**src/rtl/edge_det_multi_if.sv**
```systemverilog
// Bundles the per-channel input/status vectors of edge_det_multi; the cnt member
// exists only when EDGE_DET_CNT_EN is defined.
interface edge_det_multi_if #(
    parameter int N_CH  = 4,
    parameter int CNT_W = 8
);
    logic [N_CH-1:0]       din;
    logic [2*N_CH-1:0]     mode;
    logic [N_CH-1:0]       clr;
    logic [N_CH-1:0]       level;
    logic [N_CH-1:0]       rise;
    logic [N_CH-1:0]       fall;
    logic [N_CH-1:0]       pend;
    logic                  irq;
`ifdef EDGE_DET_CNT_EN
    logic [CNT_W*N_CH-1:0] cnt;
`endif

    if (N_CH < 1 || CNT_W < 1) begin : g_param_chk
        $error("edge_det_multi_if: N_CH and CNT_W must be >= 1");
    end

    modport master (
        output din, mode, clr,
        input  level, rise, fall, pend, irq
`ifdef EDGE_DET_CNT_EN
        , input cnt
`endif
    );

    modport slave (
        input  din, mode, clr,
        output level, rise, fall, pend, irq
`ifdef EDGE_DET_CNT_EN
        , output cnt
`endif
    );
endinterface

```
**src/rtl/edge_det_multi.sv**
```systemverilog
// Multi-channel synchronise + glitch filter + edge detector with sticky pending flags and irq.
// Input-to-pulse latency SYNC_STAGES+FILT_CYCLES-1 cycles; no backpressure. Macro EDGE_DET_CNT_EN adds event counters.
module edge_det_multi #(
    parameter int N_CH        = 4,
    parameter int SYNC_STAGES = 2,
    parameter int FILT_CYCLES = 4,
    parameter int CNT_W       = 8
) (
    input  logic             clk,
    input  logic             rst,
    edge_det_multi_if.slave  bus
);
    localparam int              FC_W    = $clog2(FILT_CYCLES + 1);
    localparam logic [FC_W-1:0] FC_LAST = FC_W'(FILT_CYCLES - 1);

    if (N_CH < 1 || SYNC_STAGES < 2 || FILT_CYCLES < 1 || CNT_W < 1) begin : g_param_chk
        $error("edge_det_multi: illegal parameter value");
    end

    logic [SYNC_STAGES-1:0][N_CH-1:0] sync_q;
    logic [N_CH-1:0]                  s;
    logic [N_CH-1:0][FC_W-1:0]        fc_q, fc_d;
    logic [N_CH-1:0]                  level_q, level_d;
    logic [N_CH-1:0]                  rise_q, rise_d;
    logic [N_CH-1:0]                  fall_q, fall_d;
    logic [N_CH-1:0]                  pend_q, pend_d;
    logic [N_CH-1:0]                  sel;
    logic                             irq_q, irq_d;

    assign s = sync_q[SYNC_STAGES-1];

    // fc counts consecutive cycles that s has disagreed with the accepted level
    always_comb begin
        fc_d    = fc_q;
        level_d = level_q;
        for (int i = 0; i < N_CH; i++) begin
            if (s[i] == level_q[i]) begin
                fc_d[i] = '0;
            end else if (fc_q[i] == FC_LAST) begin
                level_d[i] = s[i];
                fc_d[i]    = '0;
            end else begin
                fc_d[i] = fc_q[i] + FC_W'(1);
            end
        end
    end

    always_comb begin
        rise_d = level_d & ~level_q;
        fall_d = ~level_d & level_q;
        sel    = '0;
        for (int i = 0; i < N_CH; i++) begin
            sel[i] = (bus.mode[2*i] & rise_d[i]) | (bus.mode[2*i+1] & fall_d[i]);
        end
        // a new event beats a simultaneous clear so nothing is lost
        pend_d = sel | (pend_q & ~bus.clr);
        irq_d  = |pend_d;
    end

    always_ff @(posedge clk) begin
        if (rst) begin
            sync_q  <= '0;
            fc_q    <= '0;
            level_q <= '0;
            rise_q  <= '0;
            fall_q  <= '0;
            pend_q  <= '0;
            irq_q   <= 1'b0;
        end else begin
            sync_q  <= {sync_q[SYNC_STAGES-2:0], bus.din};
            fc_q    <= fc_d;
            level_q <= level_d;
            rise_q  <= rise_d;
            fall_q  <= fall_d;
            pend_q  <= pend_d;
            irq_q   <= irq_d;
        end
    end

    assign bus.level = level_q;
    assign bus.rise  = rise_q;
    assign bus.fall  = fall_q;
    assign bus.pend  = pend_q;
    assign bus.irq   = irq_q;

`ifdef EDGE_DET_CNT_EN
    logic [N_CH-1:0][CNT_W-1:0] cnt_q, cnt_d;

    // saturating; a clear coinciding with an event restarts the count at one
    always_comb begin
        cnt_d = cnt_q;
        for (int i = 0; i < N_CH; i++) begin
            if (sel[i] && bus.clr[i]) begin
                cnt_d[i] = CNT_W'(1);
            end else if (bus.clr[i]) begin
                cnt_d[i] = '0;
            end else if (sel[i] && (cnt_q[i] != {CNT_W{1'b1}})) begin
                cnt_d[i] = cnt_q[i] + CNT_W'(1);
            end
        end
    end

    always_ff @(posedge clk) begin
        if (rst) begin
            cnt_q <= '0;
        end else begin
            cnt_q <= cnt_d;
        end
    end

    assign bus.cnt = cnt_q;
`endif
endmodule

```
**src/flat_wrapper.sv**
```systemverilog
// flat-port wrapper written by rule: the top's interface ports become plain ports
module edge_det_multi_flat 
#(
    parameter int N_CH        = 4,
    parameter int SYNC_STAGES = 2,
    parameter int FILT_CYCLES = 4,
    parameter int CNT_W       = 8
)
  (clk, rst, bus_din, bus_mode, bus_clr, bus_level, bus_rise, bus_fall, bus_pend, bus_irq);
  edge_det_multi_if #(.N_CH(N_CH), .CNT_W(CNT_W)) bus_i ();
  input  logic clk;
  input  logic rst;
  input wire logic [$bits(bus_i.din)-1:0] bus_din;
  input wire logic [$bits(bus_i.mode)-1:0] bus_mode;
  input wire logic [$bits(bus_i.clr)-1:0] bus_clr;
  output wire logic [$bits(bus_i.level)-1:0] bus_level;
  output wire logic [$bits(bus_i.rise)-1:0] bus_rise;
  output wire logic [$bits(bus_i.fall)-1:0] bus_fall;
  output wire logic [$bits(bus_i.pend)-1:0] bus_pend;
  output wire logic [$bits(bus_i.irq)-1:0] bus_irq;
  assign bus_i.din = bus_din;
  assign bus_i.mode = bus_mode;
  assign bus_i.clr = bus_clr;
  assign bus_level = bus_i.level;
  assign bus_rise = bus_i.rise;
  assign bus_fall = bus_i.fall;
  assign bus_pend = bus_i.pend;
  assign bus_irq = bus_i.irq;
  edge_det_multi #(.N_CH(N_CH), .SYNC_STAGES(SYNC_STAGES), .FILT_CYCLES(FILT_CYCLES), .CNT_W(CNT_W)) u_core (.clk(clk), .rst(rst), .bus(bus_i));
endmodule
```
**config.mk**
```make
export PLATFORM = asap7
export DESIGN_NAME = edge_det_multi_flat
export DESIGN_NICKNAME = d
export VERILOG_FILES = /design/src/rtl/edge_det_multi_if.sv /design/src/rtl/edge_det_multi.sv /design/src/flat_wrapper.sv
export SDC_FILE = /design/constraint.sdc
export NUM_CORES = 1
export LEC_CHECK = 0
export BUFFER_PORTS_ARGS = -buffer_cell BUFx2_ASAP7_75t_R
export CORE_ASPECT_RATIO = 1.2
export CORE_MARGIN = 1
export CORE_UTILIZATION = 53
export CORNER = BC
export CTS_CLUSTER_DIAMETER = 10
export DETAILED_ROUTE_END_ITERATION = 6
export HOLD_SLACK_MARGIN = 12.0
export MAX_ROUTING_LAYER = M5
export PLACE_DENSITY = 0.79
export REMOVE_ABC_BUFFERS = 1
export SLEW_MARGIN = 10
export SYNTH_ARGS = -nofsm -noshare
export SYNTH_HDL_FRONTEND = slang
export SYNTH_SLANG_ARGS = --single-unit
```
**constraint.sdc**
```tcl
# times in ps, capacitances in fF
create_clock -name clk -period 170 [get_ports clk]
set_input_delay 8.5 -clock clk [delete_from_list [all_inputs] [get_ports clk]]
set_output_delay 8.5 -clock clk [all_outputs]
set_load 2 [all_outputs]
```
Word level (Yosys, flattened, before mapping)
Cells that the tools add are included.

cells by class
  add/subtract/negate cells = 4
  $mul = 0
  divide/modulo/power cells = 0
  magnitude comparators = 0
  equality and inequality tests = 8
  shift-type cells = 0
  multiplexer cells = 8
  bitwise gates (word level) = 19
  reductions and logical operators = 5

operators by type and width
  operator             count
  $add 3x1->3 const B  4
  $and 4x4->4          3
  $eq 3x2->1 const B   4
  $not 4->4            3
  $reduce_or 3->1      4
  $and 1x1->1          8
  $mux 1               8
  $eq 1x1->1           4
  $or 1x1->1           4
  $or 4x4->4           1
  $reduce_or 4->1      1

storage, ports and cells
  flip-flop bits (word level) = 37
  bits in latches = 0
  memory bits (writable) = 0
  bits in read-only memories = 0
  input port bits = 18
  word-level logic and storage cells = 55
  memories = 0

Longest topological paths before layout
Gate-level depths: netlist of run 1.

  word-level depth = 9
  depth in mapped cells = 5

Worst setup path before layout of run 1
Ideal clock, no wire load.

  path type = flip-flop to flip-flop
  from = register u_core.fc_q[0] (netlist name)
  to = register u_core.irq_q, in the netlist u_core.bus.irq
  setup time = 5.5 ps
  arrival time = 142.5 ps
  required time = 164.5 ps
  slack = 22.0 ps
  stages on the path, launching flop included = 6
  period minus slack after synthesis = 148.0 ps
  cells stage by stage = DFFHQNx1 -> NOR2x2 -> AND5x1 -> AO221x1 -> OR4x1 -> AND2x4

between the ends
  cells in the longest elaborated chain, start to end = 9
  elaborated cells between the ends (all ways) = 11
  classes of those cells = eq/ne (1); mux (2); bitwise (7); reduce/logical (1)

ends and longest elaborated chain
  what                    line                  source
  start, declared         edge_det_multi.sv:22  logic [N_CH-1:0][FC_W-1:0] fc_q, fc_d;
  start signal, assigned  edge_det_multi.sv:63  fc_q <= '0;
  start signal, assigned  edge_det_multi.sv:71  fc_q <= fc_d;
  $eq 3x2->1 *            edge_det_multi.sv:39  end else if (fc_q[i] == FC_LAST) begin
  $mux 1 *                edge_det_multi.sv:39
  $mux 1 *                edge_det_multi.sv:37  if (s[i] == level_q[i]) begin
  $not 4->4               edge_det_multi.sv:50  fall_d = ~level_d & level_q;
  $and 4x4->4             edge_det_multi.sv:50
  $and 1x1->1             edge_det_multi.sv:53  sel[i] = (bus.mode[2*i] & rise_d[i]) | (bus.mode[2*i+1] & fall_d[i]);
  $or 1x1->1 *            edge_det_multi.sv:53
  $or 4x4->4 *            edge_det_multi.sv:56  pend_d = sel | (pend_q & ~bus.clr);
  $reduce_or 4->1 *       edge_det_multi.sv:57  irq_d = |pend_d;
  end signal, assigned    edge_det_multi.sv:76  irq_q <= irq_d;
  end, declared           edge_det_multi.sv:28  logic irq_q, irq_d;

Every way passes the cells marked *; elsewhere a longest branch is shown, timed or not.
A chain may end at the register's enable or synchronous reset.

Worst setup path in the final report of run 1
  from = register u_core.fc_q[3] (netlist name)
  to = register u_core.irq_q, in the netlist u_core.bus.irq

The elaborated chain is that of the path after synthesis.

==> results by group, run 1 <==
Cells and area
  – Antenna Diode Count: 0
  – Commonest non-fill, non-tap cell in the layout: BUFx2
  – Fin nets: 228
  – P&R area growth vs syn: 32.4%
  – Ratio of cells with drive above 1 in the final layout: 0.540
  – Commonest non-fill, non-tap cells in the layout: BUFx2 (66), DFFHQNx1 (37), INVx1 (25)

Routing
  – Number of vias in the routed layout: 1376
  – First-pass DRT Iterations: 3
  – Routed wire length per instance: 1.28 um
  – DRC Markers: 0
  – Routed vias/inst: 5.31
  – M3 WL post-DR: 176 um
  – Final ANT Viol Nets: 0
  – Final WL: 331 um
  – M4 wire length: 23 um
  – M2 WL: 112 um
  – Violation count after the first detailed-route iteration: 36

Critical path
  – WS Path Type: flop to flop
  – Max FO, Critical Path: 4
  – WP data required: 209 ps
  – CP arrival: 192 ps
  – Type of origin of the critical path: flop
  – CP Capture Type: flop

Global route
  – M2 GRT Util: 0.108
  – First-pass GRT wire length: 562 um
  – GR Util All Layers: 0.0839
  – Most used routing layer: M3
  – GR Util M3: 0.141
  – Largest net degree at the start of global routing: 30
  – Total gr overflow: 0
  – Vias in the first global route: 1419
  – GRT M4 Usage: 0.0353

Floorplanning
  – Initial core utilization: 0.559
  – Vert. Die Dim: 8.79 um
  – Die width: 7.66 um
  – Core Area: 36.4 um2
  – IO Pins: 35
  – Placement row count: 24
  – Die ar.: 67.3 um2

STA
  – Crit share post-route: 0.900
  – Final Hold Fails: 0
  – Tmin final: 153 ps
  – Post-route setup slack: 17.0 ps
  – Unrepaired setup endpoints after global routing: no
  – Max transition margin: 0.881
  – Worst-margin pin slew: 38.0 ps
  – Final setup viols: 0
  – Max Slew Vio Count: 0
  – Clock Skews: 3.51 ps
  – Setup_tns: 0 ps
  – Fmax: 6540 MHz

Min path
  – Hold WC Path Type: input pin to flop

Yosys
  – Ys Warns: 1
  – Syn_area_per_cell: 0.141 um2
  – Syn Inst Count: 144
  – Distinct cells, synth: 17
  – Seq/Total Area, Yosys: 0.530
  – Mapped Area: 20.4 um2
  – Register bit total from synthesis: 37

Job
  – Total of max-cap violations: 0

Placed design
  – HPWL after DPL: 243 um
  – Pre-CTS setup slack: 16.0 ps
  – Port bufs: 34
  – Placer congestion estimate: 0.542

Clock tree
  – CTS tree: done
  – Latest clock arrival within the worst-skew pair: 38 ps
  – Clock Tree Root: BUFx2
  – Sink Count: 37
  – CTS buffer count: 5
  – CTS H-tree lvls: 2
  – Setup bufs post-CTS: 0
  – CTS Buffer Depth: 2
  – Clk pin slew, worst setup/hold paths: 25 ps

Power and ir drop
  – VDD IR max: 13900 uV
  – Power Density: 21800 nW/um2
  – Pleak: 16.6 nW

Status
  – Outcome: finished, final reports clean
synthesized netlist by cell type:
| cell type | n | area share |
|---|---|---|
| AND3x1 | 9 | 0.039 |
| NAND2x1 | 4 | 0.017 |
| INVx2 | 4 | 0.011 |
| NOR2x1 | 7 | 0.030 |
| AND5x1 | 3 | 0.017 |
| OR4x1 | 1 | 0.0050 |
| XOR2x2 | 8 | 0.063 |
| AO221x1 | 4 | 0.029 |
| AND2x2 | 20 | 0.086 |
| DFFHQNx1 | 37 | 0.53 |
| INVx1 | 25 | 0.054 |
| AND2x4 | 1 | 0.0072 |
| NOR2x2 | 2 | 0.014 |
| OA211x2 | 8 | 0.046 |
| BUFx2 | 3 | 0.011 |
| AND4x2 | 1 | 0.0057 |
| AND4x1 | 7 | 0.035 |
report_power, final:
part	leakage [nW]	internal (mW)	switching [mW]
combinational	9.93	0.0240	0.0140
sequential	6.07	0.329	0.00475
clock	0.620	0.107	0.108
registers in the layout (all words and copies together), names as in the netlist:
name	flops
u_core.fc_q	12
u_core.bus.pend	4
u_core.bus.irq	1
u_core.bus.level	4
u_core.bus.fall	4
u_core.s	4
u_core.bus.rise	4
u_core.sync_q	4
stage by stage:
step	total power, mW	utilization	cells	hold slack, ps	instance area (um2)
after detailed placement	0.374	0.664	224	22.0	24.2
final	0.588	0.741	259	14.5	27.0
after global placement	0.373	0.664	224	21.9	24.2
after global routing	0.601	0.741	259	13.3	27.0
after floorplan	0.361	-	141	3.71	20.1
after CTS	0.589	0.741	259	12.3	27.0
final cells by class:
class | instances | area (um2)
Clock buffer | 8 | 0.831
Fill cell | 187 | 9.43
Inverter | 29 | 1.33
Sequential cell | 37 | 10.8
Multi-Input combinational cell | 75 | 8.02
Tap cell | 48 | 1.40
Timing Repair Buffer | 62 | 4.59
per-layer routing:
layer,up-vias,part of all wire
M1,595,-
M2,704,0.34
M3,52,0.53
M4,25,0.069
M5,0,0.054
M6,0,0
M7,-,0
kinds of logic after synthesis:
kind of cell,Yosys count,share of synthesized area
AND/OR/NAND/NOR,55,0.256
flip-flops,37,0.530
buffers and inverters,32,0.0759
AO/OA/AOI/OAI,12,0.0745
XOR/XNOR,8,0.0630
what timing repair did:
action,in CTS,in global routing
gates resized for setup,0,0
hold buffers,27,0
endpoints found under the setup margin,0,0
hold endpoints to repair,12,0
worst paths after layout:
check / slack, ps / endpoint / startpoint / cells after the start
worst max-delay path: 17 / u_core.bus.irq / u_core.fc_q[3] / 5
worst min-delay path: 14 / u_core.s[3] / rst / 5
worst max register to register: 17 / u_core.bus.irq / u_core.fc_q[3] / 5
worst min register to register: 33 / u_core.s[0] / u_core.sync_q[0] / 1
worst max-delay path: stages (launching register included):
cell and delay [ps]:
DFFHQNx1 53, NOR2x2 15, AND5x1 21, AO221x1 24, OR4x1 27, AND2x4 14
(Power assumes the default switching activity.)
==> run 2, diff against run 1 <==
==> constraint.sdc (replaced) <==
# times in ps, capacitances in fF
create_clock -name clk -period 150 [get_ports clk]
set_input_delay 7.5 -clock clk [delete_from_list [all_inputs] [get_ports clk]]
set_output_delay 7.5 -clock clk [all_outputs]
set_load 2 [all_outputs]
==> run 2 against run 1 <==
- via count grew 8.3%
- cell count grew 7.7%
- combinational power grew 35%
- die area did not move
- hold slack better by 0.70 ps
- maximum frequency grew 4.9%
- sequential cell count did not move
- wire length rose by 12%
- sequential power grew 13%
- final area is 6.7% higher
- first-iteration DRC count fell by 67%
- critical endpoint unchanged
- largest power group unchanged
==> results by group, run 2 (synthesized netlist as in run 1, its figures left out) <==
Status
  – Outcome: finished, final reports clean

Cells and area
  – Fin cells: 279 (+7.7%)
  – Commonest non-fill, non-tap cells in the layout: BUFx2 (69), DFFHQNx1 (37), INVx1 (25)
  – Antenna Diode Count: 0 (unchanged)
  – Commonest non-fill, non-tap cell in the layout: BUFx2
  – Post-Layout Inst Area: 28.8 um2 (+6.7%)
  – P&R area growth vs syn: 41.3%
  – Fin nets: 248 (+8.8%)
  – Final core occ: 0.790 (+0.0493)
  – Ratio of cells with drive above 1 in the final layout: 0.580 (+0.0398)
  – Max reg flops: 12 (unchanged)
  – Biggest register: u_core.fc_q

Critical path
  – CP arrival: 187 ps (-5 ps)
  – CP delay by family, top: simple AND/OR/NAND/NOR gates
  – Buf/Inv on CP: 0 (unchanged)
  – CP max stage cell: DFFHQNx1
  – WS Path Type: flop to flop
  – Worst reg-to-reg setup slack: 4 ps (-13 ps)
  – CP Capture Type: flop
  – WP data required: 191 ps (-18 ps)
  – Type of origin of the critical path: flop
  – Worst r2r dst: u_core.bus.irq
  – Max incr delay on CP: 44 ps (-9 ps)
  – FF-to-FF path depth: 5 (unchanged)
  – Critical-path cell list: NOR2x1 > AND5x1 > AO221x1 > OR4x1 > AND2x4
  – Worst reg2reg path startpoint: u_core.fc_q[7]
  – Max FO, Critical Path: 3 (-1)

STA
  – Unrepaired setup endpoints after global routing: no
  – Tmin final: 146 ps (-7.11 ps)
  – Final setup viols: 0 (unchanged)
  – Final Hold Fails: 0 (unchanged)
  – Clock Skews: 3.10 ps (-0.410 ps)
  – Max Slew Vio Count: 0 (unchanged)
  – Crit share post-route: 0.972 (+0.0726)
  – Fmax: 6860 MHz (+4.9%)
  – Worst-margin pin slew: 33.6 ps (-4.33 ps)
  – Max transition margin: 0.895 (+0.0135)
  – Final hold slack: 15.2 ps (+0.698 ps)

Clock tree
  – CTS buffer count: 5 (unchanged)
  – Latest clock arrival within the worst-skew pair: 38 ps (about the same)
  – Clock Tree Root: BUFx2
  – Clk pin slew, worst setup/hold paths: 26 ps (about the same)
  – CTS tree: done
  – CTS Buffer Depth: 2 (unchanged)
  – CTS H-tree lvls: 2 (unchanged)
  – Sink Count: 37 (unchanged)

Routing
  – First-pass DRT Iterations: 2 (-1)
  – Number of vias in the routed layout: 1490 (+8.3%)
  – Violation count after the first detailed-route iteration: 12 (-67%)
  – Final ANT Viol Nets: 0 (unchanged)
  – Routed wire length per instance: 1.33 um (+4.0%)
  – Final WL: 371 um (+12%)
  – DRC Markers: 0 (unchanged)
  – Routed vias/inst: 5.34 (+0.52%)

Global route
  – Vias in the first global route: 1563 (+10%)
  – Total gr overflow: 0 (unchanged)
  – First-pass GRT wire length: 627 um (+12%)
  – GR Util All Layers: 0.0954 (+0.0114)
  – Largest net degree at the start of global routing: 34 (+13%)

Floorplanning
  – Vert. Die Dim: 8.79 um (unchanged)
  – Core Area: 36.4 um2 (unchanged)
  – Initial core utilization: 0.559 (unchanged)
  – IO Pins: 35 (unchanged)
  – Die width: 7.66 um (unchanged)
  – Die ar.: 67.3 um2 (unchanged)
  – Placement row count: 24 (unchanged)

Min path
  – Hold Crit Start: bus_din[1]
  – WHS Path Cells: 5 (unchanged)
  – WHS Endpoint: u_core.sync_q[1]
  – Hold WC Path Type: input pin to flop

Power and ir drop
  – Int Power: 0.548 mW (+19%)
  – Clock power frac: 0.381 (+0.014)
  – Net Sw Power: 0.143 mW (+13%)
  – VDD IR max: 11400 uV (-18%)
  – Power Density: 24000 nW/um2 (+10%)
  – Comb pwr share: 0.074 (+0.009)
  – Sequential share of power: 0.545 (-0.024)
  – Net Sw Frac: 0.207 (-0.00886)
  – Pleak: 19.2 nW (+16%)

Placed design
  – HPWL after DPL: 259 um (+6.5%)
  – Post-DP Area: 25.6 um2 (+5.8%)
  – Placer congestion estimate: 0.532 (-1.8%)
  – Port bufs: 34 (unchanged)
  – DP Cell Count: 240 (+7.1%)

Job
  – Total of max-cap violations: 0 (unchanged)
==> run 2: cell types whose count changed in the layout (fill, tap and decap cells not counted), sizes merged <==
cell,change
BUF,+20
==> run 2: per-layer routing <==
| metal | up-vias | track usage | wire (um) |
|---|---|---|---|
| M1 | 635 | - | - |
| M2 | 769 | 0.110 | 110 |
| M3 | 57 | 0.168 | 208 |
| M4 | 29 | 0.0340 | 29 |
| M5 | 0 | 0.0421 | 22 |
| M6 | 0 | - | 0 |
| M7 | - | - | 0 |
==> run 2: repair_timing <==
item | CTS | global route
setup buffers | 0 | 2
resized for setup | 0 | 0
hold buffers | 29 | 0
endpoints found under the setup margin | 0 | 1
endpoints found under the hold margin | 14 | 0
==> run 2: worst register-to-register path, stage delays in order, from the launching register on <==
cell      delay [ps]
DFFHQNx1          44
NOR2x1            15
AND5x1            22
AO221x1           25
OR4x1             28
AND2x4            14
==> run 2: through the flow <==
step / power [mW] / setup slack, ps / setup TNS (ps)
floorplan: 0.409 / -0.828 / -0.828
global placement: 0.427 / 6.24 / 0
detailed placement: 0.428 / 3.40 / 0
CTS: 0.692 / 3.84 / 0
global route: 0.705 / 1.02 / 0
finish: 0.691 / 4.13 / 0
==> run 2: area by class of cell <==
cell class,count,area [um2]
clock buffers,8,0.904
flip-flops and latches,37,10.8
repair buffers,82,6.31
inverters,29,1.33
fillers,192,7.64
well taps,48,1.40
multi-input cells,75,8.02
==> run 2: worst max-delay path by stage <==
stage / from / to / slack [ps] / depth (start not counted)
after floorplan: u_core.fc_q[0] / u_core.bus.irq / -0.8 / 5
after global placement: u_core.fc_q[0] / u_core.bus.irq / 6 / 5
after detailed placement: u_core.fc_q[0] / u_core.bus.irq / 3 / 5
after CTS: u_core.fc_q[0] / u_core.bus.irq / 4 / 5
after global routing: u_core.fc_q[6] / u_core.bus.irq / 1 / 5
final: u_core.fc_q[7] / u_core.bus.irq / 4 / 5
==> run 2: power by group through the flow <==
stage               sequential (mW)  combinational [mW]  clock (mW)
CTS                           0.377              0.0502       0.265
finish                        0.377              0.0512       0.263
floorplan                     0.393              0.0162           0
global route                  0.377              0.0533       0.274
detailed placement            0.392              0.0362           0
global placement              0.392              0.0356           0
